==> src/rtl/riscv_opcodes_pkg.sv <==
// ============================================================================
// Module  : riscv_opcodes_pkg
// Purpose : Shared RISC-V register-index type and the x0 index constant.
// Rev     : 1.0  initial release
// ============================================================================
`default_nettype none

package riscv_opcodes_pkg;

   // Architectural register index (x0..x31)
   typedef logic [4:0] rsd_t;

   // Hard-wired zero register index
   localparam rsd_t ZERO = 5'd0;

endpackage : riscv_opcodes_pkg

`default_nettype wire

==> src/rtl/rf_operand_slot.sv <==
// ============================================================================
// Module  : rf_operand_slot
// Purpose : One operand lane: tracks a fetched source index through stalls,
//           resolves the operand from RF data, a captured fetch-edge bypass,
//           a same-cycle writeback forward, or a hold register.
// Rev     : 1.0  initial release
// ============================================================================
`default_nettype none

module rf_operand_slot
   import riscv_opcodes_pkg::*;
(
   input  logic        clk,
   input  logic        rst_n,
   input  logic        fetch,
   input  rsd_t        pd_src,
   input  logic [31:0] rf_q,
   input  logic        wb_we,
   input  rsd_t        wb_dst,
   input  logic [31:0] wb_d,
   output rsd_t        id_src,
   output logic [31:0] id_op
);

   typedef enum logic [1:0] {
      IDLE  = 2'd0,
      FRESH = 2'd1,
      HOLD  = 2'd2
   } slot_state_t;

   slot_state_t state;
   logic [31:0] hold_q;
   logic        byp_pend;
   logic [31:0] byp_data;
   logic [31:0] base_val;

   // Operand FSM, index register, fetch-edge bypass capture and hold register
   always_ff @(posedge clk or negedge rst_n) begin
      if (!rst_n) begin
         state    <= IDLE;
         id_src   <= ZERO;
         hold_q   <= 32'd0;
         byp_pend <= 1'b0;
         byp_data <= 32'd0;
      end else if (fetch) begin
         state    <= FRESH;
         id_src   <= pd_src;
         // The RF read at this edge returns the pre-write value, so a
         // coincident write to the same index must be remembered here.
         byp_pend <= wb_we && (wb_dst == pd_src) && (pd_src != ZERO);
         byp_data <= wb_d;
      end else if (state == FRESH || state == HOLD) begin
         // Capture the resolved value so later writebacks during a stall
         // keep overwriting it (latest write wins).
         state  <= HOLD;
         hold_q <= id_op;
      end
   end

   // Operand resolution: x0 forcing, same-cycle forward, then state base value
   always_comb begin
      base_val = 32'd0;
      case (state)
         FRESH:   base_val = byp_pend ? byp_data : rf_q;
         HOLD:    base_val = hold_q;
         default: base_val = 32'd0;
      endcase

      id_op = base_val;
      if (id_src == ZERO) begin
         id_op = 32'd0;
      end else if (wb_we && (wb_dst == id_src)) begin
         id_op = wb_d;
      end
   end

endmodule : rf_operand_slot

`default_nettype wire

==> src/rtl/rf_operand_fetch.sv <==
// ============================================================================
// Module  : rf_operand_fetch
// Purpose : Operand fetch between predecode and ID: drives the synchronous
//           register-file read addresses and resolves two source operands.
// Rev     : 1.0  initial release
// ============================================================================
`default_nettype none

module rf_operand_fetch
   import riscv_opcodes_pkg::*;
(
   input  logic        clk,
   input  logic        rst_n,
   input  logic        pd_stall_i,
   input  logic        id_stall_i,
   input  rsd_t        pd_src1_i,
   input  rsd_t        pd_src2_i,
   output rsd_t        rf_src1_o,
   output rsd_t        rf_src2_o,
   input  logic [31:0] rf_src1_q_i,
   input  logic [31:0] rf_src2_q_i,
   input  logic        wb_we_i,
   input  rsd_t        wb_dst_i,
   input  logic [31:0] wb_dst_d_i,
   output rsd_t        id_src1_o,
   output rsd_t        id_src2_o,
   output logic [31:0] id_op1_o,
   output logic [31:0] id_op2_o
);

   logic fetch;
   // ID-stage stall only signals an unconsumed operand; it has no effect on
   // resolution, so it is intentionally not connected to any logic.
   logic unused_id_stall;

   assign fetch           = ~pd_stall_i;
   assign unused_id_stall = id_stall_i;

   // While stalled, re-read the held index so the RF data stays coherent
   assign rf_src1_o = pd_stall_i ? id_src1_o : pd_src1_i;
   assign rf_src2_o = pd_stall_i ? id_src2_o : pd_src2_i;

   rf_operand_slot u_slot1 (
      .clk    (clk),
      .rst_n  (rst_n),
      .fetch  (fetch),
      .pd_src (pd_src1_i),
      .rf_q   (rf_src1_q_i),
      .wb_we  (wb_we_i),
      .wb_dst (wb_dst_i),
      .wb_d   (wb_dst_d_i),
      .id_src (id_src1_o),
      .id_op  (id_op1_o)
   );

   rf_operand_slot u_slot2 (
      .clk    (clk),
      .rst_n  (rst_n),
      .fetch  (fetch),
      .pd_src (pd_src2_i),
      .rf_q   (rf_src2_q_i),
      .wb_we  (wb_we_i),
      .wb_dst (wb_dst_i),
      .wb_d   (wb_dst_d_i),
      .id_src (id_src2_o),
      .id_op  (id_op2_o)
   );

endmodule : rf_operand_fetch

`default_nettype wire

==> config.mk <==
export PLATFORM = asap7
export DESIGN_NAME = rf_operand_fetch
export DESIGN_NICKNAME = d
export VERILOG_FILES = /design/src/rtl/riscv_opcodes_pkg.sv /design/src/rtl/rf_operand_slot.sv /design/src/rtl/rf_operand_fetch.sv
export SDC_FILE = /design/constraint.sdc
export NUM_CORES = 1
export LEC_CHECK = 0
export BUFFER_PORTS_ARGS = -buffer_cell BUFx4_ASAP7_75t_R
export CAP_MARGIN = 20
export CORE_MARGIN = 0.5
export CORE_UTILIZATION = 28
export CORNER = TC
export DETAILED_ROUTE_END_ITERATION = 6
export SLEW_MARGIN = 40
export SYNTH_ARGS = -nofsm -noshare
export SYNTH_HDL_FRONTEND = slang
export SYNTH_HIERARCHICAL = 1
export SYNTH_MINIMUM_KEEP_SIZE = 0
export SYNTH_SLANG_ARGS = --single-unit
export TNS_END_PERCENT = 100
==> constraint.sdc <==
# times in ps, capacitances in fF
create_clock -name clk -period 430 [get_ports clk]
set_clock_uncertainty 15 [all_clocks]
set_input_delay 43 -clock clk [delete_from_list [all_inputs] [get_ports clk]]
set_output_delay 43 -clock clk [all_outputs]
set_load 2 [all_outputs]
Word level (Yosys, flattened, before mapping). Cells that the tools add are included.

Mux-type cells: 14. Equal/unequal tests: 10. Reduce and logical (&&, ||, !) cells: 14.

Operator list (number): $mux 32 (6); $pmux 32 s2 (2); $eq 5x5->1 (4); $logic_not 5->1 (2); $mux 5 (2); $reduce_bool 5->1 (2); $mux 2 (4); $logic_and 1x1->1 (6); $eq 2x1->1 const B (2); $eq 2x2->1 const B (2); $ne 2x1->1 const B (2); $reduce_and 2->1 (2); $logic_or 1x1->1 (2).

Bits of input ports: 116. Output and inout bits: 84. Bits in registers: 112. Word-level logic and storage cells: 47.

Logic depth before layout (Yosys ltp). Gate-level depths: netlist of the first run.

Depth in word-level cells: 4. Gate-level depth with buffers: 7. Mapped depth without buffers: 4.

Modules after synthesis. The synthesis of the first run kept the hierarchy.

By module, submodules not included: rf_operand_slot (sequential area each 27.294 µm², area an instance 66.514 µm², times used 2, cells each 485); rf_operand_fetch (sequential area each 0.000 µm², area an instance 2.216 µm², times used 1, cells each 23).

Worst setup path after synthesis of the first run. OpenSTA, ideal clock, no wires.

Path type: register to output. Start: register u_slot1.id_src[3]. End: output port id_op1_o[31]. Data arrival time: 252.5 ps. Buffers on the path: 2. Setup slack: 119.5 ps. Stages on the path, launching flop included: 7. Path through: DFFASRHQNx1 -> XOR2x2 -> AND4x1 -> BUFx3 -> BUFx3 -> AO221x1 -> AND3x1.

Longest elaborated chain between the ends: 4. Elaborated cells on any way between the ends: 5.

Ends and longest elaborated chain: start: declaration (line rf_operand_slot.sv:21) `output rsd_t id_src,`; start signal: assignment (line rf_operand_slot.sv:47) `id_src <= pd_src;`; $eq 5x5->1 (line rf_operand_slot.sv:72) `end else if (wb_we && (wb_dst == id_src)) begin`; $logic_and 1x1->1 (line rf_operand_slot.sv:72); $mux 32 (line rf_operand_slot.sv:72); $mux 32 (*) (line rf_operand_slot.sv:70) `if (id_src == ZERO) begin`; end: declaration (line rf_operand_fetch.sv:27) `output logic [31:0] id_op1_o,`.

Mark *: on every way between the ends. The rest lies on a longest branch, timed or not.

Worst setup path in the final report of the first run.
Start: register u_slot1.byp_pend. End: output port id_op1_o[17].

Longest elaborated chain between the ends: 4.

Ends and longest elaborated chain: start: declaration (line rf_operand_slot.sv:33) `logic byp_pend;`; start signal: assignment (line rf_operand_slot.sv:50) `byp_pend <= wb_we && (wb_dst == pd_src) && (pd_src != ZERO);`; $mux 32 (line rf_operand_slot.sv:64) `FRESH: base_val = byp_pend ? byp_data : rf_q;`; $pmux 32 s2 (line rf_operand_slot.sv:63) `case (state)`; $mux 32 (line rf_operand_slot.sv:72); $mux 32 (line rf_operand_slot.sv:70).

No other way between the ends.

==> out/qor.yml, run 1 <==
status: "completed"
placed_area_um2: 163
final_cell_mix: "179 x BUFx4, 144 x DFFASRHQNx1, 144 x TIEHIx1"
yosys_register_bits: 144
insertion_delay_ps: 83
yosysTopAreaCellShare: 0.404
ys_top_cells_by_area: "DFFASRHQNx1 40%, AO21x1 9.2%, NOR2x1 8.3%"
ant_nets: 0
max_stage_delay_ps: 62
rr_startpoint: "u_slot1/id_src[2]"
critPathKind: "reg -> out"
wl_m4_um: 427
hp-start: "wb_dst_d_i[1]"
fin_util: 0.385
hold_viol: 0
max-clock-path-buffers: 2
setup_ws_ps: 1.83
fin_crit_ps: 428
ios: 200
maxCapViolations: 0
rsz0062_at_grt: "true"
layout-drive-gt1-share: 0.376
cts_tree: "done"
slew-limit-headroom: 0.538
rows: 81
grt_first_pass_wirelength_mm: 6.04
syn_to_final_growth_pct: 36.6
cp.required_ps: 372
wl_per_cell_um: 2.68
yosys_warnings: 34
clock-sinks: 144
worstHoldPathType: "in -> reg"
path_clk_slew_ps: 13
fillers: 2320
critPathBufInv: 2
htree_levels: 4
globalRouteTotalUtil: 0.0933
worst_pin_slew_ps: 148
avgSynthCellArea_um2: 0.136
fin_area_um2: 185
finalCritPeriodShare: 0.996
final_common_cell: "BUFx4"
drt_first_pass_iters: 4
cts_made_buffers: 17
grt_overflow: 0
path_delay_family: "compound AO/OA/AOI/OAI gates"
crit_path_cell_trace: "BUFx6f > NOR2x1 > AO21x1 > AO222x2 > AND3x1 > BUFx4"
via_per_inst: 7.40
wirelength_mm: 4.26
die_w_um: 23.0
finalPower_mw: 1.34
cp-startpoint: "u_slot1/byp_pend"
wl_m2_mm: 1.56
gp_congestion: 0.534
irDropWorstVdd_mv: 4.02
syn_area_um2: 135
maxSlewViolCount: 0
initial_core_util: 0.282
grt_pass1_vias: 10400
cellPowerDensity_nw_per_um2: 7260
cts_root_buf: "BUFx8"
crit_slowest_cell: "DFFASRHQNx1"
antenna_cells: 0
core_um2: 479
wl_m3_mm: 2.20
syn_inst: 993
die_area_um2: 528
power_leakage_nw: 144
first_iter_violations: 408
yosysSeqAreaShare: 0.404
end_kind: "output pin"
die_h_um: 23.0
vias: 11700
cp_max_fo: 52
drc: 0
timing.fmax_mhz: 2340
port_buffers: 198
synthDistinctLibCells: 27
hold_ws_ps: 0.875
place.detailed.hpwl_mm: 2.65
cp-start-kind: "register"
grt_max_degree: 59
setup_viol: 0
yosysTopAreaCell: "DFFASRHQNx1"
pre_cts_slack_ps: 56.8
fin_nets: 1528
worst_ep_arrival_time_ps: 370
path summary, 6_finish.rpt:
| kind | end | slack [ps] | depth (start not counted) |
|---|---|---|---|
| max | id_op1_o[17] | 2 | 6 |
| min | u_slot2/byp_data[1] | 0.9 | 3 |
| max reg2reg | u_slot1/hold_q[11] | 80 | 5 |
| min reg2reg | u_slot2/hold_q[4] | 53 | 2 |
| max in group asynchronous | u_slot1/hold_q[25] | 313 | 6 |
| min in group asynchronous | u_slot2/hold_q[2] | 11 | 4 |
final cells by class:
type	count	area, um2	share of cell area
inverter	151	6.88	0.0372
multi-input combinational	608	68.4	0.370
tap	162	4.72	0.0256
clock inverter	6	0.467	0.00253
clock buffer	26	6.85	0.0371
sequential	144	54.6	0.295
tie	144	6.30	0.0341
timing repair buffer	346	36.5	0.198
where the power goes:
group	internal, mW	switching (mW)
Sequential	0.370	0.0285
Clock	0.338	0.188
Combinational	0.212	0.203
Yosys cell counts:
master and number:
OR4x1 2, XOR2x2 10, OA211x2 4, INVx2 9, AO21x2 10, NOR2x1 128, XNOR2x2 8, NAND3x1 56
AO221x1 2, DFFASRHQNx1 144, TIEHIx1 2, OA21x2 2, INVx3 4, BUFx3 14, AND4x1 4, NAND2x1 8
BUFx4f 1, OAI21x1 2, AO222x2 62, INVx1 138, AND3x1 74, AND2x2 26, AO21x1 142, OR5x1 2
AO32x1 66, BUFx6f 7, BUFx2 66
flip-flops by register name, summed over array words and instances, names as in the netlist:
signal	flops
u_slot1/byp_data	32
u_slot1/hold_q	32
u_slot2/byp_data	32
u_slot2/hold_q	32
u_slot1/id_src	5
u_slot2/id_src	5
u_slot1/state	2
u_slot2/state	2
u_slot1/byp_pend	1
u_slot2/byp_pend	1
worst reg2reg max path: stages, from the launching register on:
cell and delay, ps:
DFFASRHQNx1 62, BUFx3 24, INVx2 9, OR5x1 70
OA211x2 88, AO32x1 73
metrics by stage:
stage / TNS (ps) / cells
after detailed placement: 0 / 1431
after floorplan: 0 / 1135
after CTS: 0 / 1544
final: 0 / 1587
after global routing: -77.6 / 1587
after global placement: 0 / 1429
repair_timing:
item,in CTS,in global routing
setup buffers,2,33
pin swaps,0,35
resized for setup,19,79
setup endpoints to repair,59,60
hold buffers,77,4
gates cloned,2,4
endpoints found under the hold margin,126,21
per-layer routing:
layer,share of wire,GRT usage
M2,0.37,0.204
M3,0.52,0.196
M4,0.10,0.0373
M5,0.017,0.0163
M6,0,0
M7,0,0
cell families after synthesis:
logic type                synth area share
xor gates and xnor gates            0.0213
other                             0.000647
AOI/OAI and AO/OA                    0.245
and+or+nand+nor                      0.225
DFF                                  0.404
buffers and inverters                0.104
(Power assumes the default switching activity.)
==> run 2, diff against run 1 <==
==> constraint.sdc (replaced) <==
# times in ps, capacitances in fF
create_clock -name clk -period 440 [get_ports clk]
set_clock_uncertainty 15 [all_clocks]
set_input_delay 44 -clock clk [delete_from_list [all_inputs] [get_ports clk]]
set_output_delay 44 -clock clk [all_outputs]
set_load 2 [all_outputs]
==> run 2 against run 1 <==
The flow now finishes with violations (negative setup slack). Register-to-register slack gained 3 ps. Clock-buffer cell count down 3. Sequential cell count did not move. Critical endpoint is now id_op2_o[14]. Largest power group unchanged. Highest routed layer unchanged.
==> out/qor.yml, run 2 (synthesized netlist as in run 1, its figures left out) <==
htree_levels: 4
hold_viol: 0
fin_util: 0.371
crit_path_cell_trace: "BUFx24 > NOR2x1 > AO21x1 > AO222x2 > AND3x1 > BUFx4"
end_kind: "output pin"
max-clock-path-buffers: 2
clock_power_share: 0.386
rows: 81
setup_ws_ps: -6.00
maxSlewViolCount: 0
critPathBufInv: 2
fin_crit_ps: 446
path_clk_slew_ps: 13
maxCapViolations: 0
via_per_inst: 7.47
grt_first_pass_wirelength_mm: 6.04
initial_core_util: 0.282
worst_pin_slew_ps: 180
power_leakage_nw: 132
combPwrFrac: 0.305
status: "finished, violations left"
switching_share: 0.320
cp-startpoint: "u_slot2/byp_pend"
critPathKind: "reg -> out"
cts_root_buf: "BUFx8"
die_w_um: 23.0
rr_startpoint: "u_slot1/state[0]"
finalCritPeriodShare: 1.01
grt_pass1_vias: 10400
fin_nets: 1492
drc: 0
hp-start: "wb_dst_d_i[1]"
violations: "negative setup slack"
cts_made_buffers: 17
vias: 11600
grt_overflow: 0
finalPower_mw: 1.26
port_buffers: 198
die_h_um: 23.0
setup_viol: 9
cts_tree: "done"
timing.fmax_mhz: 2240
worstHoldPathType: "in -> reg"
wirelength_mm: 4.15
final_common_cell: "BUFx4"
power.internal_uw: 855
fillers: 2296
layout-drive-gt1-share: 0.347
cp-start-kind: "register"
ant_nets: 0
cp_max_fo: 60
placed_area_um2: 162
antenna_cells: 0
clock-sinks: 144
drt_first_pass_iters: 4
p_switching_uw: 402
place.detailed.hpwl_mm: 2.63
insertion_delay_ps: 81
irDropWorstVdd_mv: 4.90
final_cell_mix: "191 x BUFx4, 144 x DFFASRHQNx1, 144 x TIEHIx1"
crit_slowest_cell: "DFFASRHQNx1"
path_delay_family: "compound AO/OA/AOI/OAI gates"
worst_ep_arrival_time_ps: 387
gp_congestion: 0.535
cellPowerDensity_nw_per_um2: 7070
grt_max_degree: 118
slew-limit-headroom: 0.437
die_area_um2: 528
core_um2: 479
first_iter_violations: 352
max_stage_delay_ps: 69
cp.required_ps: 381
p_seq_frac: 0.309
rsz0062_at_grt: "true"
fin_area_um2: 178
ios: 200
wl_per_cell_um: 2.68
syn_to_final_growth_pct: 31.5
globalRouteTotalUtil: 0.0934
run 2: worst min-delay path: cells and delay by family:
kind	cells	cell delay, ps
compound gates	1	22
buf+inv	2	43
run 2: metal layers:
metal / GRT usage / wire length, um / vias to the layer above
M7: 0 / 0 / -
M6: 0 / 0 / 0
M5: 0.0153 / 59 / 0
M4: 0.0359 / 407 / 98
M3: 0.200 / 2190 / 790
M2: 0.203 / 1500 / 6558
M1: - / - / 4134
run 2: power by group through the flow:
| stage | logic (mW) | registers, mW | clock network (mW) |
|---|---|---|---|
| 2_1_floorplan | 0.246 | 0.392 | 0 |
| 3_3_place_gp | 0.354 | 0.394 | 0 |
| 3_5_place_dp | 0.357 | 0.394 | 0 |
| 4_1_cts | 0.374 | 0.389 | 0.489 |
| 5_1_grt | 0.401 | 0.391 | 0.503 |
| 6_report | 0.384 | 0.389 | 0.485 |
run 2: repair_timing:
item	in CTS	in global routing
pin swaps	1	12
setup buffers	1	10
endpoints found under the setup margin	61	64
hold buffers	77	0
resized for setup	13	23
cloned	0	1
endpoints found under the hold margin	120	0
run 2: path summary, 6_finish.rpt:
kind / endpoint / slack [ps] / cells after the start
setup / recovery: id_op2_o[14] / -6 / 6
hold / removal: u_slot2/byp_data[1] / 3 / 3
setup reg to reg: u_slot1/hold_q[11] / 84 / 4
hold reg to reg: u_slot2/hold_q[4] / 53 / 2
max in group asynchronous: u_slot2/hold_q[24] / 329 / 4
min in group asynchronous: u_slot2/byp_data[31] / 12 / 4
run 2: cell type report:
cell class / instances / area [um2] / area share
clock buffers: 23 / 6.21 / 0.0349
clock inverters: 8 / 0.642 / 0.00361
inverters: 151 / 6.88 / 0.0387
multi-input cells: 608 / 66.8 / 0.376
flip-flops and latches: 144 / 54.6 / 0.307
well taps: 162 / 4.72 / 0.0266
tie cells: 144 / 6.30 / 0.0354
repair buffers: 310 / 31.7 / 0.178
run 2: per-stage QoR:
step | instances | setup WS (ps) | hold slack [ps] | setup TNS, ps
floorplan | 1135 | 128 | 7.84 | 0
global route | 1550 | -5.95 | 0.0707 | -70.7
global placement | 1429 | 57.3 | 48.8 | 0
detailed placement | 1429 | 57.0 | 49.1 | 0
finish | 1550 | -6.00 | 2.57 | -22.9
CTS | 1538 | -0.121 | 0.0955 | -0.121
==> run 3, diff against run 2 <==
--- a/config.mk
+++ b/config.mk
@@ -5,6 +5,7 @@
 export SDC_FILE = /design/constraint.sdc
 export NUM_CORES = 1
 export LEC_CHECK = 0
+export ABC_AREA = 1
 export BUFFER_PORTS_ARGS = -buffer_cell BUFx4_ASAP7_75t_R
 export CAP_MARGIN = 20
 export CORE_MARGIN = 0.5
==> run 3 against run 2 <==
Sequential share of layout area is 5.1 points lower. The run now ends clean. Worst hold slack better by 3.3 ps. Clock-buffer cell count is 3 lower. Largest power group is now combinational logic. Critical endpoint is now id_op1_o[8].
==> out/qor.yml, run 3 <==
critPathKind: "reg -> out"
syn_inst: 1281
globalRouteTotalUtil: 0.0845
power_leakage_nw: 158
wl_per_cell_um: 2.36
worstHoldPathType: "in -> reg"
critical_path.most_common_cell: "INVx1"
fin_area_um2: 214
postSynth.asyncResetShare: 1.00
vias: 12900
cp-start-kind: "register"
synthDistinctLibCells: 30
gr-max-usage-layer: "M2"
fin_util: 0.362
antenna_cells: 0
irDropWorstVdd_mv: 2.95
final_common_cell: "INVx1"
insertion_delay_ps: 81
placed_area_um2: 194
path_clk_slew_ps: 13
ant_nets: 0
end_kind: "output pin"
path_delay_family: "buffers and inverters"
m4_usage: 0.0278
rsz0062_at_grt: "true"
grt_pass1_vias: 11800
htree_levels: 4
core_um2: 590
rows: 90
crit_path_cell_trace: "INVx1 > OR5x1 > BUFx8 > OAI21x1 > INVx1 > BUFx4"
maxCapViolations: 0
gp_congestion: 0.571
syn_to_final_growth_pct: 28.7
timing.fmax_mhz: 2280
grt_overflow: 0
slew-limit-headroom: 0.455
maxSlewViolCount: 0
grt_max_degree: 83
layout-drive-gt1-share: 0.281
fin_crit_ps: 438
die_area_um2: 643
cts_root_buf: "BUFx8"
grt_first_pass_wirelength_mm: 6.68
worst_ep_arrival_time_ps: 379
ys_top_cells_by_area: "DFFASRHQNx1 33%, AOI21x1 14%, OAI21x1 9.3%"
avgSynthCellArea_um2: 0.130
worst_pin_slew_ps: 174
cellPowerDensity_nw_per_um2: 6870
finalPower_mw: 1.47
clock-sinks: 144
gr-usage-m2: 0.187
ios: 200
max-clock-path-buffers: 2
via_per_inst: 6.73
max_stage_delay_ps: 74
wirelength_mm: 4.53
hold_viol: 0
syn_area_um2: 166
final_cell_mix: "210 x INVx1, 197 x BUFx4, 194 x AOI21x1"
yosysMostFrequentCell: "INVx1"
initial_core_util: 0.281
finalSetupTns_ps: 0
synthFlopType: "DFFASRHQNx1"
die_h_um: 25.4
critPathBufInv: 4
crit_slowest_cell: "DFFASRHQNx1"
yosysTopAreaCell: "DFFASRHQNx1"
finalCritPeriodShare: 0.995
drc: 0
yosys_warnings: 34
port_buffers: 198
yosysSeqAreaShare: 0.329
status: "completed"
cts_tree: "done"
yosys_register_bits: 144
use_m3: 0.181
synth_commonest_cells: "212 x INVx1, 194 x AOI21x1, 144 x DFFASRHQNx1, 142 x NOR2x1, 132 x OAI21x1"
wl_m2_mm: 1.71
cp_max_fo: 32
cp.required_ps: 381
setup_viol: 0
place.detailed.hpwl_mm: 3.14
fin_nets: 1841
yosysTopAreaCellShare: 0.329
cts_made_buffers: 17
wl_m3_mm: 2.38
wl_m4_um: 359
drt_first_pass_iters: 4
die_w_um: 25.4
first_iter_violations: 226
hold_ws_ps: 5.83
==> run 3: cell types whose count changed after synthesis, sizes merged, moves of 12 or more <==
cell,change
NOR3,+64
NAND3,-54
AO32,-66
INV,+68
AND2,-26
NAND2,+92
NOR2,+20
AOI21,+194
AO21,-74
AO222,-62
BUF,+12
OAI21,+130
==> run 3: worst paths after layout <==
kind / cells after the start / start / slack, ps / to
worst max-delay path: 6 / u_slot1/id_src[4] / 2 / id_op1_o[8]
max in group asynchronous: 7 / rst_n / 237 / u_slot2/hold_q[21]
worst min register to register: 1 / u_slot2/state[1] / 54 / u_slot2/state[1]
worst max register to register: 6 / u_slot1/state[0] / 83 / u_slot1/hold_q[23]
worst min-delay path: 4 / wb_dst_i[1] / 6 / u_slot1/byp_pend
min in group asynchronous: 4 / rst_n / 7 / u_slot2/hold_q[29]
==> run 3: metrics by stage <==
step                      cells  setup slack (ps)
final                      1917              2.36
after global routing       1917             -1.21
after CTS                  1875             0.727
after detailed placement   1747              74.4
after global placement     1743              77.9
after floorplan            1423               151
==> run 3: logic make-up after synthesis <==
family / after synthesis / synth area share
AO/OA/AOI/OAI: 410 / 0.274
AND/OR/NAND/NOR: 386 / 0.258
buffers and inverters: 319 / 0.118
flip-flops: 144 / 0.329
XOR/XNOR: 20 / 0.0202
other: 2 / 0.000527
==> run 3: report_power, final <==
group	leakage [nW]	internal, mW	switching [mW]
logic	122	0.226	0.326
registers	25.4	0.396	0.0295
clock network	10.5	0.297	0.194
total	158	0.918	0.550
==> run 3: cell type report <==
| type | count | area [um2] |
|---|---|---|
| fill | 2796 | 377 |
| multi-input combinational | 816 | 92.3 |
| sequential | 144 | 54.6 |
| timing repair buffer | 383 | 38.5 |
| inverter | 219 | 9.84 |
| tie | 144 | 6.30 |
| clock buffer | 20 | 5.92 |
| tap | 180 | 5.25 |
| clock inverter | 11 | 0.962 |
==> run 3: what timing repair did <==
item | in CTS | in global routing
pin swaps | 1 | 20
setup buffers | 9 | 40
hold buffers | 88 | 0
resized for setup | 6 | 27
setup endpoints to repair | 63 | 60
gates cloned | 0 | 2
hold endpoints to repair | 158 | 0
==> run 3: per-layer routing <==
layer,vias to the layer above,part of all wire
M7,-,0
M3,666,0.53
M5,0,0.016
M2,7342,0.38
M6,0,0
M4,83,0.079
M1,4802,-
==> run 3: worst register-to-register path: stages (launching register included) <==
cell and delay [ps]:
DFFASRHQNx1 69, BUFx3 54, AOI21x1 28, OA21x2 27, BUFx6f 47, NOR2x1 72, AOI21x1 20
